## src/rtl/multicycle_controller.sv

```systemverilog
// Multicycle model-machine controller: FETCH/EXEC sequencing with a mem_ready
// handshake, memory watchdog, single-step pause, halt/restart and a
// retired-instruction counter.
module multicycle_controller #(
  parameter int RA_W    = 2,
  parameter int TIMEOUT = 15,
  parameter int CNT_W   = 16
) (
  input  logic                  clk,
  input  logic                  rst_n,
  input  logic                  start,
  input  logic                  step_mode,
  input  logic                  step,
  input  logic [4+2*RA_W-1:0]   ir,
  input  logic                  gf,
  input  logic                  mem_ready,
  output logic                  ld_pc,
  output logic                  in_pc,
  output logic                  ram_re,
  output logic                  ram_we,
  output logic                  ld_ir,
  output logic                  reg_we,
  output logic                  au_en,
  output logic                  g_en,
  output logic                  in_en,
  output logic                  out_en,
  output logic                  s0,
  output logic [1:0]            s,
  output logic [3:0]            ac,
  output logic [RA_W-1:0]       SR,
  output logic [RA_W-1:0]       DR,
  output logic                  halted,
  output logic                  fault,
  output logic [2:0]            state,
  output logic [CNT_W-1:0]      instr_cnt
);

  localparam int IR_W = 4 + 2*RA_W;

  typedef enum logic [2:0] {
    S_IDLE  = 3'd0,
    S_FETCH = 3'd1,
    S_EXEC  = 3'd2,
    S_PAUSE = 3'd3,
    S_HALT  = 3'd4,
    S_FAULT = 3'd5
  } state_t;

  localparam logic [3:0] OP_MOVA = 4'b0100;
  localparam logic [3:0] OP_MOVB = 4'b0101;
  localparam logic [3:0] OP_MOVC = 4'b0110;
  localparam logic [3:0] OP_MOVD = 4'b0111;
  localparam logic [3:0] OP_ADD  = 4'b1000;
  localparam logic [3:0] OP_SUB  = 4'b1001;
  localparam logic [3:0] OP_JMP  = 4'b1010;
  localparam logic [3:0] OP_JG   = 4'b1011;
  localparam logic [3:0] OP_IN   = 4'b1100;
  localparam logic [3:0] OP_OUT  = 4'b1101;
  localparam logic [3:0] OP_MOVI = 4'b1110;
  localparam logic [3:0] OP_HALT = 4'b1111;

  localparam logic [3:0] AC_MOV = 4'b0100;
  localparam logic [3:0] AC_ADD = 4'b1000;
  localparam logic [3:0] AC_SUB = 4'b1001;

  // Fixed register address 3 (zero-extended for wider register files)
  localparam logic [RA_W-1:0] REG3 = RA_W'(2'b11);
  localparam logic [7:0]      TO   = 8'(TIMEOUT);

  state_t           st, st_nx;
  logic [7:0]       wcnt;
  logic [3:0]       op;
  logic [RA_W-1:0]  rd, rs;
  logic             mem_op, waiting, timeout, exec_done;

  assign op = ir[IR_W-1 -: 4];
  assign rd = ir[2*RA_W-1 -: RA_W];
  assign rs = ir[RA_W-1:0];

  assign mem_op    = (op == OP_MOVB) || (op == OP_MOVC) || (op == OP_MOVI);
  // Cycles in which the controller is stalled on the RAM handshake
  assign waiting   = (st == S_FETCH) || ((st == S_EXEC) && mem_op);
  assign timeout   = waiting && !mem_ready && (wcnt == TO);
  assign exec_done = (st == S_EXEC) && (!mem_op || mem_ready);

  // State register, watchdog counter and retired-instruction counter
  always_ff @(posedge clk or negedge rst_n) begin
    if (!rst_n) begin
      st        <= S_IDLE;
      wcnt      <= '0;
      instr_cnt <= '0;
    end else begin
      st <= st_nx;
      // Any state change starts a fresh access window
      if (st_nx != st)
        wcnt <= '0;
      else if (waiting && !mem_ready)
        wcnt <= wcnt + 8'd1;
      if (exec_done)
        instr_cnt <= instr_cnt + 1'b1;
    end
  end

  // Next-state decode; mem_ready wins over an expiring watchdog
  always_comb begin
    st_nx = st;
    case (st)
      S_IDLE:  if (start) st_nx = S_FETCH;
      S_FETCH: begin
        if (mem_ready)    st_nx = S_EXEC;
        else if (timeout) st_nx = S_FAULT;
      end
      S_EXEC: begin
        if (exec_done) begin
          if (op == OP_HALT)  st_nx = S_HALT;
          else if (step_mode) st_nx = S_PAUSE;
          else                st_nx = S_FETCH;
        end else if (timeout) begin
          st_nx = S_FAULT;
        end
      end
      S_PAUSE: if (step)  st_nx = S_FETCH;
      S_HALT,
      S_FAULT: if (start) st_nx = S_FETCH;
      default: st_nx = S_IDLE;
    endcase
  end

  // Datapath strobes decoded from registered state, ir, gf and mem_ready
  always_comb begin
    ld_pc  = 1'b0;
    in_pc  = 1'b0;
    ram_re = 1'b0;
    ram_we = 1'b0;
    ld_ir  = 1'b0;
    reg_we = 1'b0;
    au_en  = 1'b0;
    g_en   = 1'b0;
    in_en  = 1'b0;
    out_en = 1'b0;
    s0     = 1'b1;
    s      = 2'b00;
    ac     = 4'b0000;
    SR     = '0;
    DR     = '0;
    case (st)
      S_FETCH: begin
        ram_re = 1'b1;
        ld_ir  = mem_ready;
        in_pc  = mem_ready;
      end
      S_EXEC: begin
        SR = rs;
        DR = rd;
        case (op)
          OP_MOVA: begin au_en = 1'b1; ac = AC_MOV; reg_we = 1'b1; end
          OP_MOVB: begin ram_we = 1'b1; s = 2'b10; au_en = 1'b1; ac = AC_MOV; end
          OP_MOVC: begin ram_re = 1'b1; s = 2'b01; reg_we = mem_ready; end
          OP_MOVD: begin reg_we = 1'b1; s0 = 1'b0; SR = REG3; DR = REG3; end
          OP_ADD:  begin au_en = 1'b1; ac = AC_ADD; reg_we = 1'b1; end
          OP_SUB:  begin au_en = 1'b1; ac = AC_SUB; reg_we = 1'b1; g_en = 1'b1; end
          OP_JMP:  begin ld_pc = 1'b1; SR = REG3; end
          OP_JG:   begin ld_pc = gf; SR = REG3; end
          OP_IN:   begin reg_we = 1'b1; in_en = 1'b1; end
          OP_OUT:  begin au_en = 1'b1; ac = AC_MOV; out_en = 1'b1; end
          OP_MOVI: begin ram_re = 1'b1; reg_we = mem_ready; in_pc = mem_ready; DR = '0; end
          default: ;
        endcase
      end
      default: ;
    endcase
  end

  assign halted = (st == S_HALT);
  assign fault  = (st == S_FAULT);
  assign state  = st;

endmodule
```

## config.mk

```make
export PLATFORM = asap7
export DESIGN_NAME = multicycle_controller
export DESIGN_NICKNAME = d
export VERILOG_FILES = /design/src/rtl/multicycle_controller.sv
export SDC_FILE = /design/constraint.sdc
export NUM_CORES = 1
export LEC_CHECK = 0
export BUFFER_PORTS_ARGS = -buffer_cell BUFx4_ASAP7_75t_R
export CELL_PAD_IN_SITES_DETAIL_PLACEMENT = 1
export CELL_PAD_IN_SITES_GLOBAL_PLACEMENT = 2
export CORE_MARGIN = 1.5
export CORE_UTILIZATION = 34
export CORNER = TC
export DETAILED_ROUTE_END_ITERATION = 12
export GPL_ROUTABILITY_DRIVEN = 1
export GPL_TIMING_DRIVEN = 0
export PLACE_DENSITY_LB_ADDON = 0.1
export SLEW_MARGIN = 15
export SYNTH_ARGS = -nofsm -noshare
export SYNTH_HDL_FRONTEND = slang
export SYNTH_SLANG_ARGS = --single-unit
```

## constraint.sdc

```tcl
# times in ps, capacitances in fF
create_clock -name clk -period 370 [get_ports clk]
set_input_delay 18.5 -clock clk [delete_from_list [all_inputs] [get_ports clk]]
set_output_delay 18.5 -clock clk [all_outputs]
set_load 10 [all_outputs]
```

# Word-level counts from Yosys, hierarchy flattened
# Cells that the tools add are included.
# W data, S select, Z words.
# op_classes
n_reduce_logical	18
n_mux	39
eq_ne	19
add_sub_neg	2
# ops
operator	count
$eq A4 B4 Y1 const B	8
$mux W3	6
$mux W1	17
$add A16 B1 Y16 const B	1
$eq A4 B3 Y1 const B	4
$mux W8	2
$pmux W3 S4	1
$pmux W4 S3	1
$mux W2	5
$reduce_or A5 Y1	2
$reduce_or A3 Y1	3
$add A8 B1 Y8 const B	1
$eq A8 B4 Y1 const B	1
$pmux W1 S2	4
$pmux W2 S2	2
$eq A3 B2 Y1 const B	2
$eq A3 B3 Y1 const B	2
$logic_and A1 B1 Y1	4
$logic_or A1 B1 Y1	4
$mux W4	1
$eq A3 B1 Y1 const B	1
$logic_not A3 Y1	1
$ne A3 B3 Y1	1
$logic_not A1 Y1	2
2 further kinds	2
# word_totals
out_inout_bits	42
ff_bits	27
word_cells	81

# Longest topological paths before layout
# Gate-level depths: netlist of run 1.
# depth
ltp_word	12
depth_mapped	9
depth_no_buf	6

# Worst setup path after synthesis of run 1
# No wires, ideal clock.
# synth_path
kind	register -> output
from	register st[1], in the netlist state[1]
to	output port au_en
path_stages_with_launch	6
required_ps	351.5
slack_ps	-8.9
arrival_ps	360.4
cell_sequence	DFFASRHQNx1 INVx1 AND3x1 BUFx2 AND3x1 OR2x2
# synth_via
elab_chain_cells	2
# synth_rtl
item	line	rtl
start: declaration	70	state_t st, st_nx;
start signal: assignment	93	st <= st_nx;
$eq A3 B2 Y1	146	case (st)
$mux W1	146	
end: declaration	23	output logic au_en,
# No other way between the ends.

# Worst setup path after layout of run 1
# layout_path
from	register st[0], in the netlist state[0]
to	register instr_cnt[15]
# layout_via
elab_chain_cells	2
# layout_rtl
item	line	rtl
$eq A3 B2 Y1	84	assign exec_done = (st == S_EXEC) && (!mem_op || mem_ready);
$logic_and A1 B1 Y1	84	
end signal: assignment	100	instr_cnt <= instr_cnt + 1'b1;
end: declaration	35	output logic [CNT_W-1:0] instr_cnt
# No other way between the ends.
# A chain may end at the register's enable or synchronous reset.

==> results of run 1 <==
## Yosys cell counts, drive strengths merged, types with 4 or more instances
cell type / instances / area [um^2]
BUF: 14 / 1.49
OA211: 4 / 0.467
OR2: 4 / 0.350
OR3: 15 / 1.33
AND4: 6 / 0.612
DFFASRHQN: 27 / 10.2
OR5: 5 / 0.583
OAI21: 6 / 0.700
OA21: 6 / 0.612
AND3: 15 / 1.43
XOR2: 6 / 0.962
NAND2: 7 / 0.612
AO21: 6 / 0.525
OR4: 7 / 0.714
NOR2: 8 / 0.700
INV: 28 / 1.36
XNOR2: 13 / 2.08
AND2: 14 / 1.22
## worst min-delay path, stage by stage
cell	delay [ps]
BUFx2	13
BUFx4	21
BUFx2	56
## per-stage QoR
| step | instances | area [um^2] | hold WS [ps] |
|---|---|---|---|
| after floorplan | 228 | 28.6 | -2.66 |
| after global placement | 345 | 35.9 | 32.9 |
| after detailed placement | 345 | 35.9 | 33.2 |
| after CTS | 355 | 36.7 | 11.2 |
| after global routing | 358 | 37.1 | 8.63 |
| final | 358 | 37.1 | 11.5 |
## cell usage in the layout, fill, tap and decap left out, drive strengths merged, types with 2 or more instances in the layout
cell       count
AND4           6
AO221          2
AND3          15
AO21           6
NAND2          7
NOR2           8
INV           29
XNOR2         13
OR4            7
DFFASRHQN     27
TIEHI         27
OR5            5
AND2          14
OR2            4
OA21           6
AO31           2
OAI21          6
XOR2           6
BUF           79
OA211          4
OR3           15
## sequential cells by signal, indices dropped and copies added (netlist names)
name and count:
instr_cnt 16, state 3, wcnt 8
## cells by family (layout without fill, tap and decap cells)
group,count (synthesis),after routing,synth area share [%]
AO/OA/AOI/OAI,30,30,13.0
AND/OR/NAND/NOR,82,82,27.9
other,2,28,0.319
buffers and inverters,42,108,10.4
flip-flops,27,27,37.3
XOR/XNOR,19,19,11.1
## per-layer routing
| metal | global-route usage, % | vias up |
|---|---|---|
| M7 | 0 | - |
| M6 | 0 | 0 |
| M5 | 1.11 | 0 |
| M4 | 2.89 | 27 |
| M3 | 9.53 | 105 |
| M2 | 11.2 | 1135 |
| M1 | - | 835 |
## cell type report
cell class / count / area share [%]
buffer: 14 / 4.33
inverter: 28 / 3.70
tie: 28 / 3.30
multi-input combinational: 131 / 38.6
clock buffer: 3 / 0.590
sequential: 27 / 27.6
clock inverter: 1 / 0.236
timing repair buffer: 62 / 16.6
tap: 64 / 5.04
## final timing paths
kind / slack, ps / to / start
min reg2reg: 76 / instr_cnt[15]$_DFFE_PN0P_ / instr_cnt[15]$_DFFE_PN0P_
max reg2reg: 8 / instr_cnt[15]$_DFFE_PN0P_ / state[0]$_DFF_PN0_
max in group asynchronous: 325 / instr_cnt[1]$_DFFE_PN0P_ / rst_n
min: 12 / wcnt[1]$_DFFE_PN0P_ / rst_n
min in group clk: 12 / state[1]$_DFF_PN0_ / step_mode
max: 8 / instr_cnt[15]$_DFFE_PN0P_ / state[0]$_DFF_PN0_
## repair_timing
| item | 4_1_cts | 5_1_grt |
|---|---|---|
| hold buffers | 3 | 0 |
| pin swaps | 1 | 1 |
| cloned | 0 | 0 |
| endpoints found under the hold margin | 28 | 0 |
| setup buffers | 3 | 3 |
| setup endpoints to repair | 4 | 12 |
| gates resized for setup | 0 | 3 |
## power groups by stage
stage / clock network, mW / logic, mW / registers [mW]
after floorplan: 0 / 0.261 / 0.125
after global placement: 0 / 0.331 / 0.129
after detailed placement: 0 / 0.332 / 0.129
after CTS: 0.0381 / 0.337 / 0.125
after global routing: 0.0405 / 0.351 / 0.128
final: 0.0370 / 0.338 / 0.125
==> flow_metrics.env, run 1 <==
export IMPL_synth_area_per_cell_um2=0.136
export IMPL_setup_viol=0
export IMPL_critPathSlowestCell="DFFASRHQNx1"
export IMPL_pre_cts_ws_ps=0.357
export IMPL_regArea_um2=10.2
export IMPL_endpoint_kind="register"
export IMPL_multi_input_area_um2=14.3
export IMPL_rsz0062_at_grt="true"
export IMPL_grt_overflow=0
export IMPL_die_w_um=12.0
export IMPL_skew_ps=6.05
export IMPL_clk_latency_ps=53
export IMPL_critPathArrivalTime_ps=402
export IMPL_slowest_delay_ps=74
export IMPL_finalWorstSetupSlack_ps=7.54
export IMPL_drtPass1Iterations=3
export IMPL_seqPwrFrac_pct=25.0
export IMPL_synthFlopType="DFFASRHQNx1"
export IMPL_yosys_warnings=1
export IMPL_clkPwrFrac_pct=7.4
export IMPL_cp_max_fo=9
export IMPL_min_path_type="in2async"
export IMPL_total_power_mw=0.500
export IMPL_cts_htree_levels=1
export IMPL_die_h_um=12.0
export IMPL_dp_hpwl_um=480
export IMPL_path_delay_family="simple AND/OR/NAND/NOR gates"
export IMPL_cts_tree="done"
export IMPL_async_reset_ff_share_pct=100
export IMPL_wl_m3_um=272
export IMPL_antenna_left=0
export IMPL_synth_cells=202
export IMPL_crit_chain="BUFx12f -> INVx8 -> OR3x1 -> OR3x1 -> BUFx6f -> OR4x1 -> BUFx6f -> OR5x1 -> XNOR2x2"
export IMPL_outcome="finished, final reports clean"
export IMPL_critPathLaunchType="register"
export IMPL_drtIter0Drc=55
export IMPL_antennaDiodeCount=0
export IMPL_syn_cell_area_um2=27.5
export IMPL_top_layer="M5"
export IMPL_grt_pass1_wl_um=990
export IMPL_power_density_mw_per_mm2=13500
export IMPL_fill_cells=569
export IMPL_die_area_um2=144
export IMPL_tns_ps=0
export IMPL_p_int_mw=0.248
export IMPL_final_nets=310
export IMPL_slew_headroom_pct=62.4
export IMPL_core_um2=77.4
export IMPL_portBuffers=53
export IMPL_vias=2102
export IMPL_critPathRequiredTime_ps=409
export IMPL_p_sw_mw=0.252
export IMPL_syn_to_final_growth_pct=35.0
export IMPL_wl_per_cell_um=1.67
export IMPL_initial_core_util_pct=35.4
export IMPL_critical_path_depth=9
export IMPL_timing_fmax_ghz=2.76
export IMPL_viasPerCell=5.87
export IMPL_finalWirelength_um=598
export IMPL_cts_max_path_buffers=2
export IMPL_m2_length_um=247
export IMPL_worst_pin_slew_ps=120
export IMPL_irDropWorstVdd_mv=3.46
export IMPL_clock_sinks=27
export IMPL_grt_max_degree=28
export IMPL_fin_crit_ps=362
export IMPL_track_usage_pct=5.05
export IMPL_drc=0
export IMPL_max_cap_violations=0
export IMPL_place_gp_congestion=0.512
export IMPL_finalMaxSlewViolations=0
export IMPL_final_layout_size_suffix_gt1_share_pct=48.3
export IMPL_grt_pass1_vias=1966
export IMPL_leakagePower_nw=33.1
export IMPL_ys_types=34
export IMPL_crit_buf_inv=4
export IMPL_final_core_util_pct=47.9
export IMPL_fin_crit_sh_pct=98.0
export IMPL_rows=32
export IMPL_numCtsBuffers=3
export IMPL_ios=57
export IMPL_m4WireLength_um=58
export IMPL_crit_type="reg2reg"
export IMPL_clkSlewWorstSetupHoldPaths_ps=49
export IMPL_hold_viol_final=0
export IMPL_synth_seq_area_share_pct=37.3
export IMPL_synth_seq_cells=27
export IMPL_rr_worst_depth=9
export IMPL_cts_root_buf="BUFx2"
export IMPL_comb_power_share_pct=67.6
export IMPL_p_sw_share_pct=50.4
Note: power is estimated with default switching activity, not from simulation.
==> run 2: changes to the inputs <==
==> constraint.sdc (replaced) <==
# times in ps, capacitances in fF
create_clock -name clk -period 370 [get_ports clk]
set_input_delay 74 -clock clk [delete_from_list [all_inputs] [get_ports clk]]
set_output_delay 74 -clock clk [all_outputs]
set_load 10 [all_outputs]
==> run 2 against run 1 <==
  * Combinational power rose by 4%
  * Via count rose by 1.8%
  * Sequential power barely moved
  * Routed wire length rose by 1.3%
  * Count of clock-buffer cells in the layout did not move
  * Flip-flop and latch count did not move
  * Worst hold slack improved by 8.1 ps
  * First-iteration DRC count rose by 22%
  * Global-route usage rose by 0.076 points
  * Critical path type is now reg2out
  * Fmax barely moved
  * Register-to-register slack improved by 6 ps
==> flow_metrics.env, run 2 (synthesis gave the netlist of run 1 again) <==
export IMPL_outcome="finished, final reports clean"
export IMPL_m4WireLength_um=65
export IMPL_numCtsBuffers=3
export IMPL_leakagePower_nw=35.2
export IMPL_critical_path_startpoint="state[2]$_DFF_PN0_"
export IMPL_finalWirelength_um=606
export IMPL_viasPerCell=5.94
export IMPL_fin_crit_ps=363
export IMPL_clk_latency_ps=53
export IMPL_total_power_mw=0.514
export IMPL_grt_overflow=0
export IMPL_cts_tree="done"
export IMPL_reg2reg_from="state[0]$_DFF_PN0_"
export IMPL_final_nets=312
export IMPL_critPathArrivalTime_ps=289
export IMPL_vias=2140
export IMPL_critPathRequiredTime_ps=296
export IMPL_finalMaxSlewViolations=0
export IMPL_grt_pass1_vias=2113
export IMPL_largest_reg_flops=16
export IMPL_power_density_mw_per_mm2=13600
export IMPL_antennaDiodeCount=0
export IMPL_tns_ps=0
export IMPL_core_um2=77.4
export IMPL_die_area_um2=144
export IMPL_drtIter0Drc=67
export IMPL_track_usage_pct=5.13
export IMPL_cts_htree_levels=1
export IMPL_m2_length_um=226
export IMPL_fin_crit_sh_pct=98.0
export IMPL_endpoint_kind="primary output"
export IMPL_rows=32
export IMPL_pre_cts_ws_ps=-19.5
export IMPL_portBuffers=53
export IMPL_max_cap_violations=0
export IMPL_dp_hpwl_um=482
export IMPL_drc=0
export IMPL_hold_viol_final=0
export IMPL_antenna_left=0
export IMPL_drtPass1Iterations=4
export IMPL_grt_max_degree=28
export IMPL_place_area_um2=36.0
export IMPL_skew_ps=6.29
export IMPL_place_gp_congestion=0.511
export IMPL_grt_pass1_wl_mm=1.00
export IMPL_final_core_util_pct=48.9
export IMPL_critPathLaunchType="register"
export IMPL_initial_core_util_pct=35.4
export IMPL_slew_headroom_pct=79.1
export IMPL_rsz0062_at_grt="true"
export IMPL_wl_m3_um=297
export IMPL_syn_to_final_growth_pct=37.9
export IMPL_crit_type="reg2out"
export IMPL_top_register="instr_cnt"
export IMPL_design_area_um2=37.8
export IMPL_holdWs_ps=19.7
export IMPL_finalWorstSetupSlack_ps=7.45
export IMPL_die_w_um=12.0
export IMPL_top_layer="M5"
export IMPL_mostFrequentLayoutCells="47 x BUFx4, 27 x DFFASRHQNx1, 27 x TIEHIx1, 25 x INVx1, 15 x BUFx3"
export IMPL_cts_root_buf="BUFx2"
export IMPL_die_h_um=12.0
export IMPL_setup_viol=0
export IMPL_cts_max_path_buffers=2
export IMPL_clkSlewWorstSetupHoldPaths_ps=50
export IMPL_regToRegSetupSlack_ps=14
export IMPL_ios=57
export IMPL_timing_fmax_ghz=2.76
export IMPL_worst_pin_slew_ps=67.0
export IMPL_wl_per_cell_um=1.68
export IMPL_dpl_cell_count=345
export IMPL_final_layout_size_suffix_gt1_share_pct=49.3
export IMPL_irDropWorstVdd_mv=3.51
export IMPL_final_common_cell="BUFx4"
export IMPL_min_path_type="in2async"
export IMPL_fill_cells=536
export IMPL_cp_max_fo=4
export IMPL_clock_sinks=27
export IMPL_stdcell_count=360
-- run 2: path summary, 6_finish.rpt --
| path | cells after the start | to |
|---|---|---|
| max | 5 | au_en |
| min | 1 | wcnt[1]$_DFFE_PN0P_ |
| max reg2reg | 9 | instr_cnt[15]$_DFFE_PN0P_ |
| min reg2reg | 2 | instr_cnt[15]$_DFFE_PN0P_ |
| max in group asynchronous | 1 | instr_cnt[4]$_DFFE_PN0P_ |
| min in group clk | 3 | state[1]$_DFF_PN0_ |
-- run 2: routing by layer --
metal	vias up	track usage, %
M6	0	0
M4	31	3.08
M7	-	0
M5	0	0.945
M1	839	-
M2	1157	10.6
M3	113	10.3
-- run 2: cell type report --
| class | count | area (um^2) | share of cell area [%] |
|---|---|---|---|
| timing repair buffer | 66 | 6.93 | 18.3 |
| buffer | 12 | 1.33 | 3.51 |
| inverter | 28 | 1.39 | 3.66 |
| multi-input combinational | 131 | 14.6 | 38.5 |
| tap | 64 | 1.87 | 4.93 |
| sequential | 27 | 10.2 | 27.0 |
| clock buffer | 3 | 0.219 | 0.578 |
| tie | 28 | 1.22 | 3.24 |
| clock inverter | 1 | 0.0875 | 0.231 |
-- run 2: repair_timing --
action,in CTS,in global routing
pin swaps,6,3
setup endpoints to repair,16,17
hold buffers,0,0
resized for setup,15,4
setup buffers,9,4
-- run 2: power breakdown --
part | switching (mW) | internal, mW | leakage, nW
logic | 0.205 | 0.147 | 30.3
clock network | 0.0275 | 0.00986 | 0.307
registers | 0.0242 | 0.101 | 4.56
-- run 2: worst max-delay path: stages, from the launching register on --
cell and delay [ps]:
DFFASRHQNx1 87, AND3x4 45, AND2x4 19, OA211x2 36, OR2x6 28, BUFx12f 20
==> run 3: changes to the inputs <==
--- a/config.mk
+++ b/config.mk
@@ -6,6 +6,7 @@
 export NUM_CORES = 1
 export LEC_CHECK = 0
 export BUFFER_PORTS_ARGS = -buffer_cell BUFx4_ASAP7_75t_R
+export CAP_MARGIN = 5
 export CELL_PAD_IN_SITES_DETAIL_PLACEMENT = 1
 export CELL_PAD_IN_SITES_GLOBAL_PLACEMENT = 2
 export CORE_MARGIN = 1.5
@@ -13,7 +14,6 @@
 export CORNER = TC
 export DETAILED_ROUTE_END_ITERATION = 12
 export GPL_ROUTABILITY_DRIVEN = 1
-export GPL_TIMING_DRIVEN = 0
 export PLACE_DENSITY_LB_ADDON = 0.1
 export SLEW_MARGIN = 15
 export SYNTH_ARGS = -nofsm -noshare
==> run 3 against run 2 <==
  * Worst hold slack worse by 1.9 ps
  * Global-route usage rose by 0.19 points
  * Clock power increased by 3%
  * Via count grew 1.4%
  * Routed wire length is 2.6% higher
  * Non-clock buffer count down 6
  * Fmax fell by 1.3%
  * Critical path depth rose by 1
  * Combinational power is 5% lower
  * First-iteration DRC count rose by 4.5%
  * Clock skew about the same
  * Final cell count fell by 1.7%
  * Critical endpoint is now in_pc
  * Largest cell class unchanged
  * Highest routed layer unchanged
==> flow_metrics.env, run 3 (synthesis gave the netlist of run 1 again) <==
export IMPL_syn_to_final_growth_pct=34.6
export IMPL_p_sw_mw=0.256
export IMPL_rows=32
export IMPL_skew_ps=6.34
export IMPL_wl_m3_um=293
export IMPL_p_int_mw=0.245
export IMPL_clock_sinks=27
export IMPL_reg2reg_from="state[2]$_DFF_PN0_"
export IMPL_timing_fmax_ghz=2.72
export IMPL_critPathRequiredTime_ps=296
export IMPL_die_w_um=12.0
export IMPL_mostFrequentLayoutCells="53 x BUFx4, 27 x DFFASRHQNx1, 27 x TIEHIx1, 25 x INVx1, 16 x BUFx3"
export IMPL_cts_root_buf="BUFx2"
export IMPL_drtPass1Iterations=3
export IMPL_cts_max_path_buffers=2
export IMPL_p_sw_share_pct=51.0
export IMPL_viasPerCell=6.13
export IMPL_pre_cts_ws_ps=13.2
export IMPL_setup_viol=0
export IMPL_rsz0062_at_grt="true"
export IMPL_cts_htree_levels=1
export IMPL_critPathArrivalTime_ps=293
export IMPL_ios=57
export IMPL_place_area_um2=35.8
export IMPL_dp_hpwl_um=499
export IMPL_clkSlewWorstSetupHoldPaths_ps=51
export IMPL_finalMaxSlewViolations=0
export IMPL_final_common_cell="BUFx4"
export IMPL_critical_path_startpoint="state[2]$_DFF_PN0_"
export IMPL_vias=2171
export IMPL_finalWorstSetupSlack_ps=2.82
export IMPL_final_layout_size_suffix_gt1_share_pct=48.3
export IMPL_worst_pin_slew_ps=71.2
export IMPL_cts_tree="done"
export IMPL_min_path_type="in2async"
export IMPL_die_area_um2=144
export IMPL_crit_type="reg2out"
export IMPL_wl_per_cell_um=1.76
export IMPL_fin_crit_ps=367
export IMPL_m4WireLength_um=64
export IMPL_final_nets=306
export IMPL_comb_power_share_pct=67.2
export IMPL_grt_pass1_vias=2111
export IMPL_hold_viol_final=0
export IMPL_critPathLaunchType="register"
export IMPL_dpl_cell_count=345
export IMPL_grt_pass1_wl_mm=1.04
export IMPL_antennaDiodeCount=0
export IMPL_cp_max_fo=7
export IMPL_numCtsBuffers=3
export IMPL_largest_reg_flops=16
export IMPL_core_um2=77.4
export IMPL_fill_cells=537
export IMPL_clk_latency_ps=54
export IMPL_final_core_util_pct=47.7
export IMPL_drtIter0Drc=70
export IMPL_slew_headroom_pct=77.7
export IMPL_irDropWorstVdd_mv=3.68
export IMPL_leakagePower_nw=33.0
export IMPL_max_cap_violations=0
export IMPL_top_register="instr_cnt"
export IMPL_seqPwrFrac_pct=25.1
export IMPL_fin_crit_sh_pct=99.2
export IMPL_rr_worst_depth=7
export IMPL_grt_max_degree=28
export IMPL_antenna_left=0
export IMPL_cts_hold_buf=0
export IMPL_place_gp_congestion=0.519
export IMPL_drc=0
export IMPL_total_power_mw=0.501
export IMPL_m2_length_um=241
export IMPL_track_usage_pct=5.31
export IMPL_stdcell_count=354
export IMPL_endpoint_kind="primary output"
export IMPL_portBuffers=55
export IMPL_die_h_um=12.0
export IMPL_grt_overflow=0
export IMPL_initial_core_util_pct=35.4
export IMPL_power_density_mw_per_mm2=13500
export IMPL_finalWirelength_um=622
export IMPL_clkPwrFrac_pct=7.7
export IMPL_outcome="finished, final reports clean"
export IMPL_design_area_um2=37.0
==> run 3: changes by cell type in the layout (fill, tap and decap cells not counted) <==
cell    change
BUFx6f      -7
BUFx3       +1
BUFx2       -3
BUFx4f      -3
BUFx4       +6
==> run 3: timing repair <==
item                                    CTS  global route
resized for setup                         4             4
pin swaps                                 1             1
setup buffers                             5             1
endpoints found under the setup margin   15             2
hold endpoints to repair                  0             0
==> run 3: cell type report <==
class                   instances  area (um^2)  share of cell area (%)
multi-input cells             131         14.6                    39.4
flip-flops and latches         27         10.2                    27.7
repair buffers                 72         7.36                    19.9
well taps                      64         1.87                    5.05
inverters                      28         1.39                    3.75
tie cells                      28         1.22                    3.31
clock buffers                   3        0.219                   0.592
clock inverters                 1       0.0875                   0.237
==> run 3: path summary, 6_finish.rpt <==
kind / end / slack [ps]
max: in_pc / 3
min: wcnt[6]$_DFFE_PN0P_ / 18
max reg2reg: wcnt[7]$_DFFE_PN0P_ / 11
min reg2reg: instr_cnt[15]$_DFFE_PN0P_ / 77
max in group asynchronous: instr_cnt[0]$_DFFE_PN0P_ / 324
min in group clk: state[1]$_DFF_PN0_ / 52
==> run 3: metrics by stage <==
step | TNS, ps | hold WS [ps]
floorplan | 0 | 52.8
CTS | -6.09 | 19.3
finish | 0 | 17.8
detailed placement | 0 | 79.7
global placement | 0 | 78.2
global route | -8.04 | 14.9
==> run 3: critical path, stage by stage, from the launching register on <==
cell	delay, ps
DFFASRHQNx1	72
BUFx3	24
INVx3	11
OR5x1	61
OA21x2	32
NOR2x1	12
BUFx6f	24
==> run 3: power groups by stage <==
stage / clock network, mW / logic (mW) / registers [mW]
6_report: 0.0387 / 0.336 / 0.126
5_1_grt: 0.0411 / 0.349 / 0.128
4_1_cts: 0.0389 / 0.335 / 0.126
3_5_place_dp: 0 / 0.318 / 0.133
3_3_place_gp: 0 / 0.318 / 0.133
2_1_floorplan: 0 / 0.262 / 0.126
==> run 3: per-layer routing <==
layer	share of wire [%]	GRT usage, %	up-vias
M7	0	0	-
M6	0	0	0
M5	3.5	1.25	0
M4	10	2.92	31
M3	47	10.6	113
M2	39	11.1	1200
M1	-	-	827
